File: src/rtl/instr_decode_stage.sv
// rtl/instr_decode_stage.sv - decode stage: splits fields, assembles two-word LDI, drives do_swap (optional DECODE_STATS_EN counters)
module instr_decode_stage #(
    parameter int IW   = 9,
    parameter int RW   = 2,
    parameter int IMMW = 9
) (
    input  logic            clk,
    input  logic            reset,
    input  logic            flush,
    input  logic            in_valid,
    output logic            in_ready,
    input  logic [IW-1:0]   in_instr,
    output logic            out_valid,
    input  logic            out_ready,
    output logic [2:0]      out_op,
    output logic [RW-1:0]   out_reg1,
    output logic [RW-1:0]   out_reg2,
    output logic [1:0]      out_func,
    output logic [IMMW-1:0] out_imm,
    output logic            out_is_ldi,
    output logic            do_swap
`ifdef DECODE_STATS_EN
    ,
    output logic [15:0]     stat_ops,
    output logic [15:0]     stat_swaps
`endif
);

    localparam logic [2:0] OP_LDI  = 3'b110;
    localparam logic [2:0] OP_SWAP = 3'b111;

    typedef enum logic {S_OP, S_IMM} state_t;

    state_t          state, state_next;
    logic [RW-1:0]   hdr_reg1, hdr_reg2;
    logic [1:0]      hdr_func;

    logic [2:0]      in_op;
    logic            accept, fire, fire_q, load, hdr_capture;

    assign in_op    = in_instr[IW-1:IW-3];
    assign in_ready = !flush && (!out_valid || out_ready);
    assign accept   = in_valid && in_ready;
    assign fire     = out_valid && out_ready;
    // a flushed cycle retires nothing, so neither the strobe nor the counters see it
    assign fire_q   = fire && !flush;
    assign do_swap  = fire_q && (out_op == OP_SWAP);

    assign load        = accept && ((state == S_IMM) || (in_op != OP_LDI));
    assign hdr_capture = accept && (state == S_OP) && (in_op == OP_LDI);

    always_comb begin
        state_next = state;
        case (state)
            S_OP:    if (hdr_capture) state_next = S_IMM;
            S_IMM:   if (accept)      state_next = S_OP;
            default:                  state_next = S_OP;
        endcase
    end

    always_ff @(posedge clk) begin
        if (!reset || flush) begin
            state <= S_OP;
        end else begin
            state <= state_next;
        end
    end

    always_ff @(posedge clk) begin
        if (!reset || flush) begin
            hdr_reg1 <= '0;
            hdr_reg2 <= '0;
            hdr_func <= '0;
        end else if (hdr_capture) begin
            hdr_reg1 <= in_instr[5:4];
            hdr_reg2 <= in_instr[3:2];
            hdr_func <= in_instr[1:0];
        end
    end

    always_ff @(posedge clk) begin
        if (!reset) begin
            out_valid  <= 1'b0;
            out_op     <= '0;
            out_reg1   <= '0;
            out_reg2   <= '0;
            out_func   <= '0;
            out_imm    <= '0;
            out_is_ldi <= 1'b0;
        end else if (flush) begin
            out_valid <= 1'b0;
        end else if (load) begin
            out_valid <= 1'b1;
            if (state == S_IMM) begin
                out_op     <= OP_LDI;
                out_reg1   <= hdr_reg1;
                out_reg2   <= hdr_reg2;
                out_func   <= hdr_func;
                out_imm    <= in_instr;
                out_is_ldi <= 1'b1;
            end else begin
                out_op     <= in_op;
                out_reg1   <= in_instr[5:4];
                out_reg2   <= in_instr[3:2];
                out_func   <= in_instr[1:0];
                out_imm    <= '0;
                out_is_ldi <= 1'b0;
            end
        end else if (fire) begin
            out_valid <= 1'b0;
        end
    end

`ifdef DECODE_STATS_EN
    always_ff @(posedge clk) begin
        if (!reset) begin
            stat_ops   <= '0;
            stat_swaps <= '0;
        end else begin
            if (fire_q && stat_ops != 16'hFFFF)
                stat_ops <= stat_ops + 16'd1;
            if (do_swap && stat_swaps != 16'hFFFF)
                stat_swaps <= stat_swaps + 16'd1;
        end
    end
`endif

endmodule

File: config.mk
export PLATFORM = asap7
export DESIGN_NAME = instr_decode_stage
export DESIGN_NICKNAME = d
export VERILOG_FILES = /design/src/rtl/instr_decode_stage.sv
export SDC_FILE = /design/constraint.sdc
export NUM_CORES = 1
export LEC_CHECK = 0
export ABC_CLOCK_PERIOD_IN_PS = 240
export BUFFER_PORTS_ARGS = -buffer_cell BUFx2_ASAP7_75t_R
export CAP_MARGIN = 15
export CORE_MARGIN = 2
export CORE_UTILIZATION = 50
export CORNER = TC
export CTS_CLUSTER_SIZE = 12
export DETAILED_ROUTE_END_ITERATION = 6
export GPL_ROUTABILITY_DRIVEN = 0
export PLACE_DENSITY = 0.76
export RECOVER_POWER = 25
export SLEW_MARGIN = 20
export SYNTH_ARGS = -nofsm -noshare
export SYNTH_HDL_FRONTEND = slang
export SYNTH_SLANG_ARGS = --single-unit
export TNS_END_PERCENT = 20
File: constraint.sdc
# times in ps, capacitances in fF
create_clock -name clk -period 240 [get_ports clk]
set_clock_uncertainty 20 [all_clocks]
set_input_delay 12 -clock clk [delete_from_list [all_inputs] [get_ports clk]]
set_output_delay 12 -clock clk [all_outputs]
set_load 5 [all_outputs]
==> out/results.ini, run 1 <==
[run_status]
run_status=complete, no violations

[global_routing]
grt-ovfl-total=0
grt_pass1_vias=1509
largest_net_degree_at_the_start_of_global_routing=36
grt_first_pass_wirelength_um=666
global_route.usage.total_pct=4.93

[synthesis]
syn_area_sq_um=19.2
area_share_of_the_largest_cell_type_after_synthesis_pct=41.0
synthesis.area_per_instance_sq_um=0.123
synth_top_flop_cell=DFFHQNx1
synth_cells=156
ffs_w_async_s_r_synth_pct=0
synthDistinctLibCells=22
yosys-top-cells-count=DFFHQNx1, INVx1, AND2x2
synth_seq_area_share_pct=41.0
synth.largest_area_cell=DFFHQNx1
synth_fp_nets=170
synth_area_leaders=DFFHQNx1, AND2x2, AND4x1, OA211x2, INVx1
most_repeated_cell_in_the_gate_level_netlist_after_synthesis=DFFHQNx1
ys_seq_elements=27
yosysWarningCount=1

[critical_path]
critPathSlowestCell=DFFHQNx1
cp.required_ps=262
path_cells=INVx4, OR4x2, NAND2x2, BUFx6f, AO21x2
worst_ep_arrival_time_ps=259
worstSetupEndpointType=register
worstSetupStartpointType=register
criticalPathCategory=register to register
max_stage_delay_ps=76
worstRegToRegCells=5
cp_max_fo=12

[cts]
ctsLongestPathBuffers=2
path_clk_slew_ps=51
clock-root-buffer=BUFx2
tritoncts_clock_tree=built
cts-buffers-inserted=3
clock-sinks=27
worst_skew_pair.late_latency_ps=53
ctsHtreeMaxLevel=1

[cells_and_area]
insertedDiodeCount=0
share_of_layout_cells_above_drive_strength_1_pct=54.8
finish.utilization_pct=70.4
fillCellCount=222
instances_no_fill=261
areaGrowthSynthToFinish_pct=32.8
finish.instance_area_sq_um=25.5
design.final.nets=232

[timing]
setup-violations-final=0
tightest_slew_ps=108
rsz0062_at_grt=true
maxSlewViolCount=0
fmax_ghz=4.21
finalHoldViolCount=0
min_period_over_period_pct=99.0
period_needed_ps=238
worst_hold_slack_ps=1.21
setup_total_neg_slack_ps=0
finalWorstSetupSlack_ps=2.44
maxSlewHeadroom_pct=66.1

[power_and_ir_drop]
p_leak_nw=25.4
ir_drop_v=0.00450
finalPower_uw=282
power_per_cell_area_mw_per_mm2=11000

[die]
placeableCoreArea_sq_um=36.2
dieArea_sq_um=104
ioPinCount=36
fp.dieW_um=10.2
core.rowCount=22
initial_utilization_pct=53.0
chipHeight_um=10.2

[detailed_routing]
drt-pass1-iter-count=2
vias_per_cell=6.08
detail_route.iter0.violations=54
routed_wire_length_per_instance_um=1.60
totalWireLength_um=418
ant_nets=0
drt_drc_violations_left=0
vias=1587

[placed_design]
pre_cts_slack_ps=4.48
detailedPlacementHpwl_um=315
post_dp_cell_area_sq_um=22.7
numPortBuffers=35
dpl.cell_count=231

[min_path]
min_path_type=primary input to register
hold_depth=5

[flow_run]
max_cap_violations=0

-- flip-flops by register name (all words and copies together), names as in the netlist --
name	cells
hdr_func	2
hdr_reg1	2
hdr_reg2	2
out_func	2
out_imm	9
out_is_ldi	1
out_op	3
out_reg1	2
out_reg2	2
out_valid	1
state	1
-- path summary, 6_finish.rpt --
path | from | to | slack, ps
worst min-delay path | out_ready | out_valid | 1
worst max register to register | state | out_imm[1] | 2
worst max-delay path | state | out_imm[1] | 2
worst min register to register | out_imm[6] | out_imm[6] | 54
-- metal layers --
metal  track usage (%)  vias up  wire length (um)
M4                2.80       20                47
M1                   -      646                 -
M3                9.80       89               194
M2                9.56      832               150
M5                1.94        0                25
M7                   0        -                 0
M6                   0        0                 0
-- placed cells by master (no fill, tap or decap), types with 4 or more instances in the layout --
cell	synthesis	routed
BUFx2	6	62
DFFHQNx1	27	27
INVx1	26	26
AND2x2	17	17
AND4x1	14	13
OA211x2	10	10
AO21x2	10	10
NOR2x1	9	9
AO21x1	9	9
OAI21x1	5	5
BUFx3	2	5
OR3x1	5	4
BUFx6f	3	4
-- area by class of cell --
cell class / instances / area, sq um / share of cell area (%)
Multi-Input combinational cell: 91 / 9.16 / 35.9
Sequential cell: 27 / 7.87 / 30.9
Timing Repair Buffer: 68 / 5.32 / 20.9
Tap cell: 44 / 1.28 / 5.03
Inverter: 27 / 1.22 / 4.80
Clock buffer: 4 / 0.656 / 2.57
-- power breakdown --
part | internal, mW | switching, mW
sequential | 0.136 | 0.00145
combinational | 0.0218 | 0.0253
clock | 0.0542 | 0.0427
-- worst max-delay path, delay by kind of cell, from the launching register on --
family	cells	cell delay, ps
simple gates	2	70
buf+inv	2	35
flops	1	76
compound gates	1	21
-- kinds of logic (layout without fill, tap and decap cells) --
logic type	Yosys count	after routing	synth area share, %
AOI/OAI and AO/OA	40	40	22.3
buffers and inverters	38	99	11.8
and+or+nand+nor	51	51	24.9
DFF	27	27	41.0
-- what timing repair did --
item                       CTS  global route
hold endpoints to repair    25             5
cloned                       0             0
setup endpoints to repair    2            10
hold buffers                21             4
resized for setup            1             4
pin swaps                    1             3
setup buffers                0             1
Power figures use the tool's default switching activity.
==> run 2: changes to the inputs <==
Settings changed: REMOVE_ABC_BUFFERS from default to 1.
==> out/results.ini, run 2 (synthesis gave the netlist of run 1 again) <==
[detailed_routing]
ant_nets=0  ; unchanged
drt-pass1-iter-count=3  ; was 2
drt_drc_violations_left=0  ; unchanged
vias_per_cell=6.00  ; was 6.08
totalWireLength_um=401  ; was 418 um
routed_wire_length_per_instance_um=1.57  ; was 1.60 um
detail_route.iter0.violations=68  ; was 54
vias=1535  ; was 1587

[timing]
maxSlewViolCount=0  ; unchanged
setup-violations-final=0  ; unchanged
finalHoldViolCount=0  ; unchanged
fmax_ghz=4.26  ; was 4.21 GHz
rsz0062_at_grt=false  ; was true
maxSlewHeadroom_pct=64.5  ; was 66.1%
period_needed_ps=235  ; was 238 ps
setup_total_neg_slack_ps=0  ; unchanged
tightest_slew_ps=114  ; was 108 ps
min_period_over_period_pct=97.8  ; was 99.0%

[power_and_ir_drop]
p_leak_nw=24.1  ; was 25.4 nW
finalPower_uw=239  ; was 282 uW
ir_drop_v=0.00342  ; was 0.00450 V
power_per_cell_area_mw_per_mm2=9690  ; was 11000 mW/mm^2

[die]
placeableCoreArea_sq_um=36.2  ; unchanged
core.rowCount=22  ; unchanged
chipHeight_um=10.2  ; unchanged
fp.dieW_um=10.2  ; unchanged
initial_utilization_pct=53.0  ; unchanged
ioPinCount=36  ; unchanged
dieArea_sq_um=104  ; unchanged

[cells_and_area]
instances_no_fill=256  ; was 261
top_register=out_imm  ; unchanged
fillCellCount=202  ; was 222
layout.cells.most_common_list=BUFx2, DFFHQNx1, INVx1  ; unchanged
design.final.nets=227  ; was 232
share_of_layout_cells_above_drive_strength_1_pct=53.3  ; was 54.8%
max_reg_flops=9  ; unchanged
areaGrowthSynthToFinish_pct=28.5  ; was 32.8%
largestRegisters=out_imm: 9 flops, out_op: 3 flops  ; unchanged
final_common_cell=BUFx2  ; unchanged
insertedDiodeCount=0  ; unchanged

[cts]
cts-buffers-inserted=3  ; unchanged
clock-root-buffer=BUFx2  ; unchanged
ctsHtreeMaxLevel=1  ; unchanged
cts_setup_buffers=0  ; unchanged
clock-sinks=27  ; unchanged
ctsLongestPathBuffers=2  ; unchanged
worst_skew_pair.late_latency_ps=51  ; was 53 ps
tritoncts_clock_tree=built  ; unchanged
path_clk_slew_ps=45  ; was 51 ps

[critical_path]
timing.reg2reg.setup_slack_ps=5  ; was 2 ps
worst_ep_arrival_time_ps=255  ; was 259 ps
cp.required_ps=260  ; was 262 ps
worstSetupEndpointType=register  ; unchanged
cp_max_fo=6  ; was 12
criticalPathCategory=register to register  ; unchanged
worstSetupStartpointType=register  ; unchanged

[global_routing]
global_route.usage.total_pct=5.03  ; was 4.93%
grt_pass1_vias=1484  ; was 1509
largest_net_degree_at_the_start_of_global_routing=36  ; unchanged
grt-ovfl-total=0  ; unchanged
grt_first_pass_wirelength_um=686  ; was 666 um

[run_status]
run_status=complete, no violations  ; unchanged

[min_path]
min_path_type=primary input to register  ; unchanged

[placed_design]
dpl.cell_count=231  ; unchanged
numPortBuffers=35  ; unchanged
detailedPlacementHpwl_um=296  ; was 315 um

[flow_run]
max_cap_violations=0  ; unchanged

run 2: through the flow:
| stage | setup WS (ps) | util [%] | hold WS [ps] | cell area, sq um |
|---|---|---|---|---|
| 5_1_grt | 0.733 | 68.1 | 1.36 | 24.7 |
| 3_3_place_gp | 5.29 | 62.6 | 28.6 | 22.7 |
| 2_1_floorplan | -73.8 | - | 5.99 | 18.2 |
| 4_1_cts | 1.61 | 67.8 | 1.31 | 24.6 |
| 6_report | 5.38 | 68.1 | 2.08 | 24.7 |
| 3_5_place_dp | 1.55 | 62.6 | 29.0 | 22.7 |
run 2: layout make-up:
cell class                 count  area (sq um)  area share (%)
clock buffer                   4         0.292            1.18
inverter                      27          1.22            4.96
timing repair buffer          63          4.87            19.7
multi-input combinational     91          9.14            37.0
tap                           44          1.28            5.20
sequential                    27          7.87            31.9
run 2: repair_timing:
item | 4_1_cts | 5_1_grt
endpoints found under the hold margin | 25 | 0
pin swaps | 1 | 1
endpoints found under the setup margin | 3 | 7
hold buffers | 21 | 0
gates resized for setup | 2 | 4
run 2: per-layer routing:
metal | routed length (um) | share of wire (%) | vias up | track usage, %
M4 | 45 | 11 | 20 | 2.80
M7 | 0 | 0 | - | 0
M1 | - | - | 636 | -
M3 | 186 | 46 | 78 | 9.55
M2 | 148 | 37 | 801 | 10.3
M6 | 0 | 0 | 0 | 0
M5 | 21 | 5.2 | 0 | 1.89
run 2: power breakdown:
group	internal (mW)	switching, mW	leakage (nW)
clock network	0.0171	0.0394	0.273
registers	0.136	0.00147	5.95
logic	0.0203	0.0248	17.9
run 2: critical path, cell delays in order, from the launching register on:
cell and delay [ps]:
DFFHQNx1 68, NOR2x1 20, OR3x1 45, BUFx6f 29, OAI21x1 13, OA211x2 27
run 2: final timing paths:
path	startpoint	cells past startpoint	end
max reg2reg	out_valid	5	hdr_reg1[0]
min reg2reg	out_imm[6]	2	out_imm[6]
min	in_instr[2]	4	hdr_reg2[0]
max	out_valid	5	hdr_reg1[0]
==> run 3: changes to the inputs <==
--- a/config.mk
+++ b/config.mk
@@ -8,5 +8,5 @@
 export ABC_CLOCK_PERIOD_IN_PS = 240
 export BUFFER_PORTS_ARGS = -buffer_cell BUFx2_ASAP7_75t_R
-export CAP_MARGIN = 15
+export CAP_MARGIN = 20
 export CORE_MARGIN = 2
 export CORE_UTILIZATION = 50
==> constraint.sdc (replaced) <==
# times in ps, capacitances in fF
create_clock -name clk -period 240 [get_ports clk]
set_clock_uncertainty 20 [all_clocks]
set_input_delay 24 -clock clk [delete_from_list [all_inputs] [get_ports clk]]
set_output_delay 24 -clock clk [all_outputs]
set_load 5 [all_outputs]
==> out/results.ini, run 3 (synthesis gave the netlist of run 1 again) <==
[timing]
tightest_slew_ps=58.9  ; was 114 ps
setup-violations-final=4  ; was 0
min_period_over_period_pct=103  ; was 97.8%
maxSlewViolCount=0  ; unchanged
fmax_ghz=4.05  ; was 4.26 GHz
rsz0062_at_grt=true  ; was false
finalWorstSetupSlack_ps=-6.73  ; was 5.38 ps
worst_hold_slack_ps=2.33  ; was 2.08 ps
maxSlewHeadroom_pct=81.6  ; was 64.5%
finalHoldViolCount=0  ; unchanged
period_needed_ps=247  ; was 235 ps

[cts]
ctsLongestPathBuffers=2  ; unchanged
cts-buffers-inserted=3  ; unchanged
clock-sinks=27  ; unchanged
tritoncts_clock_tree=built  ; unchanged
worst_skew_pair.late_latency_ps=52  ; was 51 ps
cts_setup_buffers=0  ; unchanged
path_clk_slew_ps=46  ; was 45 ps
ctsHtreeMaxLevel=1  ; unchanged
clock-root-buffer=BUFx2  ; unchanged

[run_status]
run_status=finished, violations left  ; was complete, no violations
violations_in_the_final_reports=setup timing

[detailed_routing]
drt-pass1-iter-count=2  ; was 3
drt_drc_violations_left=0  ; unchanged
vias_per_cell=6.08  ; was 6.00
vias=1544  ; was 1535
routed_wire_length_per_instance_um=1.64  ; was 1.57 um
totalWireLength_um=416  ; was 401 um
ant_nets=0  ; unchanged
detail_route.iter0.violations=62  ; was 68

[critical_path]
cp_max_fo=3  ; was 6
timing.critical_path.max_delay_family=flip-flops  ; unchanged
critical_path_depth_in_cells=3  ; was 5
criticalPathCategory=register to output pin  ; was register to register
worstSetupStartpointType=register  ; unchanged
cp.required_ps=196  ; was 260 ps
max_stage_delay_ps=69  ; was 68 ps
worstSetupEndpointType=output pin  ; was register
critical_path_buf_inv_count=2  ; was 1
worstRegToRegCells=4  ; was 5
critPathSlowestCell=DFFHQNx1  ; unchanged
path_cells=INVx1, AND5x1, BUFx3  ; was NOR2x1, OR3x1, BUFx6f, OAI21x1, OA211x2
worst_ep_arrival_time_ps=203  ; was 255 ps

[power_and_ir_drop]
power_per_cell_area_mw_per_mm2=9730  ; was 9690 mW/mm^2
internal_power_component_uw=174  ; unchanged
clock_power_share_pct=23.7  ; was 23.6%
sw_frac_of_total_pct=27.6  ; was 27.4%
power.combinational.fraction_pct=18.9  ; about the same
ir_drop_v=0.00337  ; was 0.00342 V
seq_power_share_pct=57.4  ; was 57.5%
power.switching_uw=66.1  ; was 65.6 uW
p_leak_nw=24.2  ; was 24.1 nW

[cells_and_area]
max_reg_flops=9  ; unchanged
finish.instance_area_sq_um=24.6  ; was 24.7 sq um
share_of_layout_cells_above_drive_strength_1_pct=52.4  ; was 53.3%
final_common_cell=BUFx2  ; unchanged
layout.cells.most_common_list=BUFx2, DFFHQNx1, INVx1  ; unchanged
insertedDiodeCount=0  ; unchanged
largestRegisters=out_imm: 9 flops, out_op: 3 flops  ; unchanged
design.final.nets=225  ; was 227
instances_no_fill=254  ; was 256
areaGrowthSynthToFinish_pct=28.2  ; was 28.5%
top_register=out_imm  ; unchanged

[die]
chipHeight_um=10.2  ; unchanged
dieArea_sq_um=104  ; unchanged
ioPinCount=36  ; unchanged
fp.dieW_um=10.2  ; unchanged
core.rowCount=22  ; unchanged
placeableCoreArea_sq_um=36.2  ; unchanged
initial_utilization_pct=53.0  ; unchanged

[global_routing]
global_route.usage.total_pct=5.03  ; unchanged
grt_pass1_vias=1510  ; was 1484
grt-ovfl-total=0  ; unchanged
largest_net_degree_at_the_start_of_global_routing=23  ; was 36
grt_first_pass_wirelength_um=685  ; was 686 um

[placed_design]
post_dp_cell_area_sq_um=22.8  ; was 22.7 sq um
numPortBuffers=35  ; unchanged
detailedPlacementHpwl_um=317  ; was 296 um
dpl.cell_count=232  ; was 231

[min_path]
hold_depth=4  ; unchanged
min_path_type=primary input to register  ; unchanged

[flow_run]
max_cap_violations=0  ; unchanged

[run 3: cell types whose count changed in the layout (fill, tap and decap cells not counted)]
cell	before	now
BUFx4f	1	0
AND4x2	1	0
AND4x1	13	14
BUFx2	58	55
BUFx6f	2	4
[run 3: layer usage]
layer,track usage (%),vias up,wire length (um)
M2,9.96,809,149
M7,0,-,0
M5,1.94,0,22
M6,0,0,0
M1,-,632,-
M3,9.65,83,193
M4,3.08,20,50
[run 3: final timing paths]
kind | start | to | slack [ps]
worst max-delay path | out_valid | do_swap | -7
worst min-delay path | in_instr[5] | hdr_reg1[1] | 2
worst max register to register | state | out_reg1[1] | -1
worst min register to register | out_imm[6] | out_imm[6] | 51
[run 3: timing repair]
item / CTS / global route
setup endpoints to repair: 5 / 7
gates resized for setup: 2 / 4
endpoints found under the hold margin: 17 / 0
hold buffers: 18 / 0
pin swaps: 3 / 0
[run 3: final cells by class]
cell class,instances,area (sq um)
Clock buffer,4,0.292
Tap cell,44,1.28
Timing Repair Buffer,61,4.83
Fill cell,208,11.6
Inverter,27,1.22
Sequential cell,27,7.87
Multi-Input combinational cell,91,9.13
[run 3: tightest hold or removal path: stages]
cell,delay [ps]
BUFx2,15
BUFx2,20
AND3x1,15
OA21x2,22
[run 3: per-stage QoR]
stage	setup slack (ps)	total power [mW]	utilization, %	TNS, ps
4_1_cts	-6.63	0.240	67.5	-6.63
3_5_place_dp	0.459	0.184	63.0	0
2_1_floorplan	-73.8	0.167	-	-1467
3_3_place_gp	6.45	0.183	63.0	0
5_1_grt	-12.8	0.246	67.9	-32.5
6_report	-6.73	0.240	67.9	-8.09
[run 3: power groups by stage]
stage | logic, mW | clock network (mW) | registers, mW
floorplan | 0.0233 | 0 | 0.144
global placement | 0.0391 | 0 | 0.144
detailed placement | 0.0397 | 0 | 0.144
CTS | 0.0448 | 0.0571 | 0.138
global route | 0.0473 | 0.0612 | 0.138
finish | 0.0453 | 0.0567 | 0.138
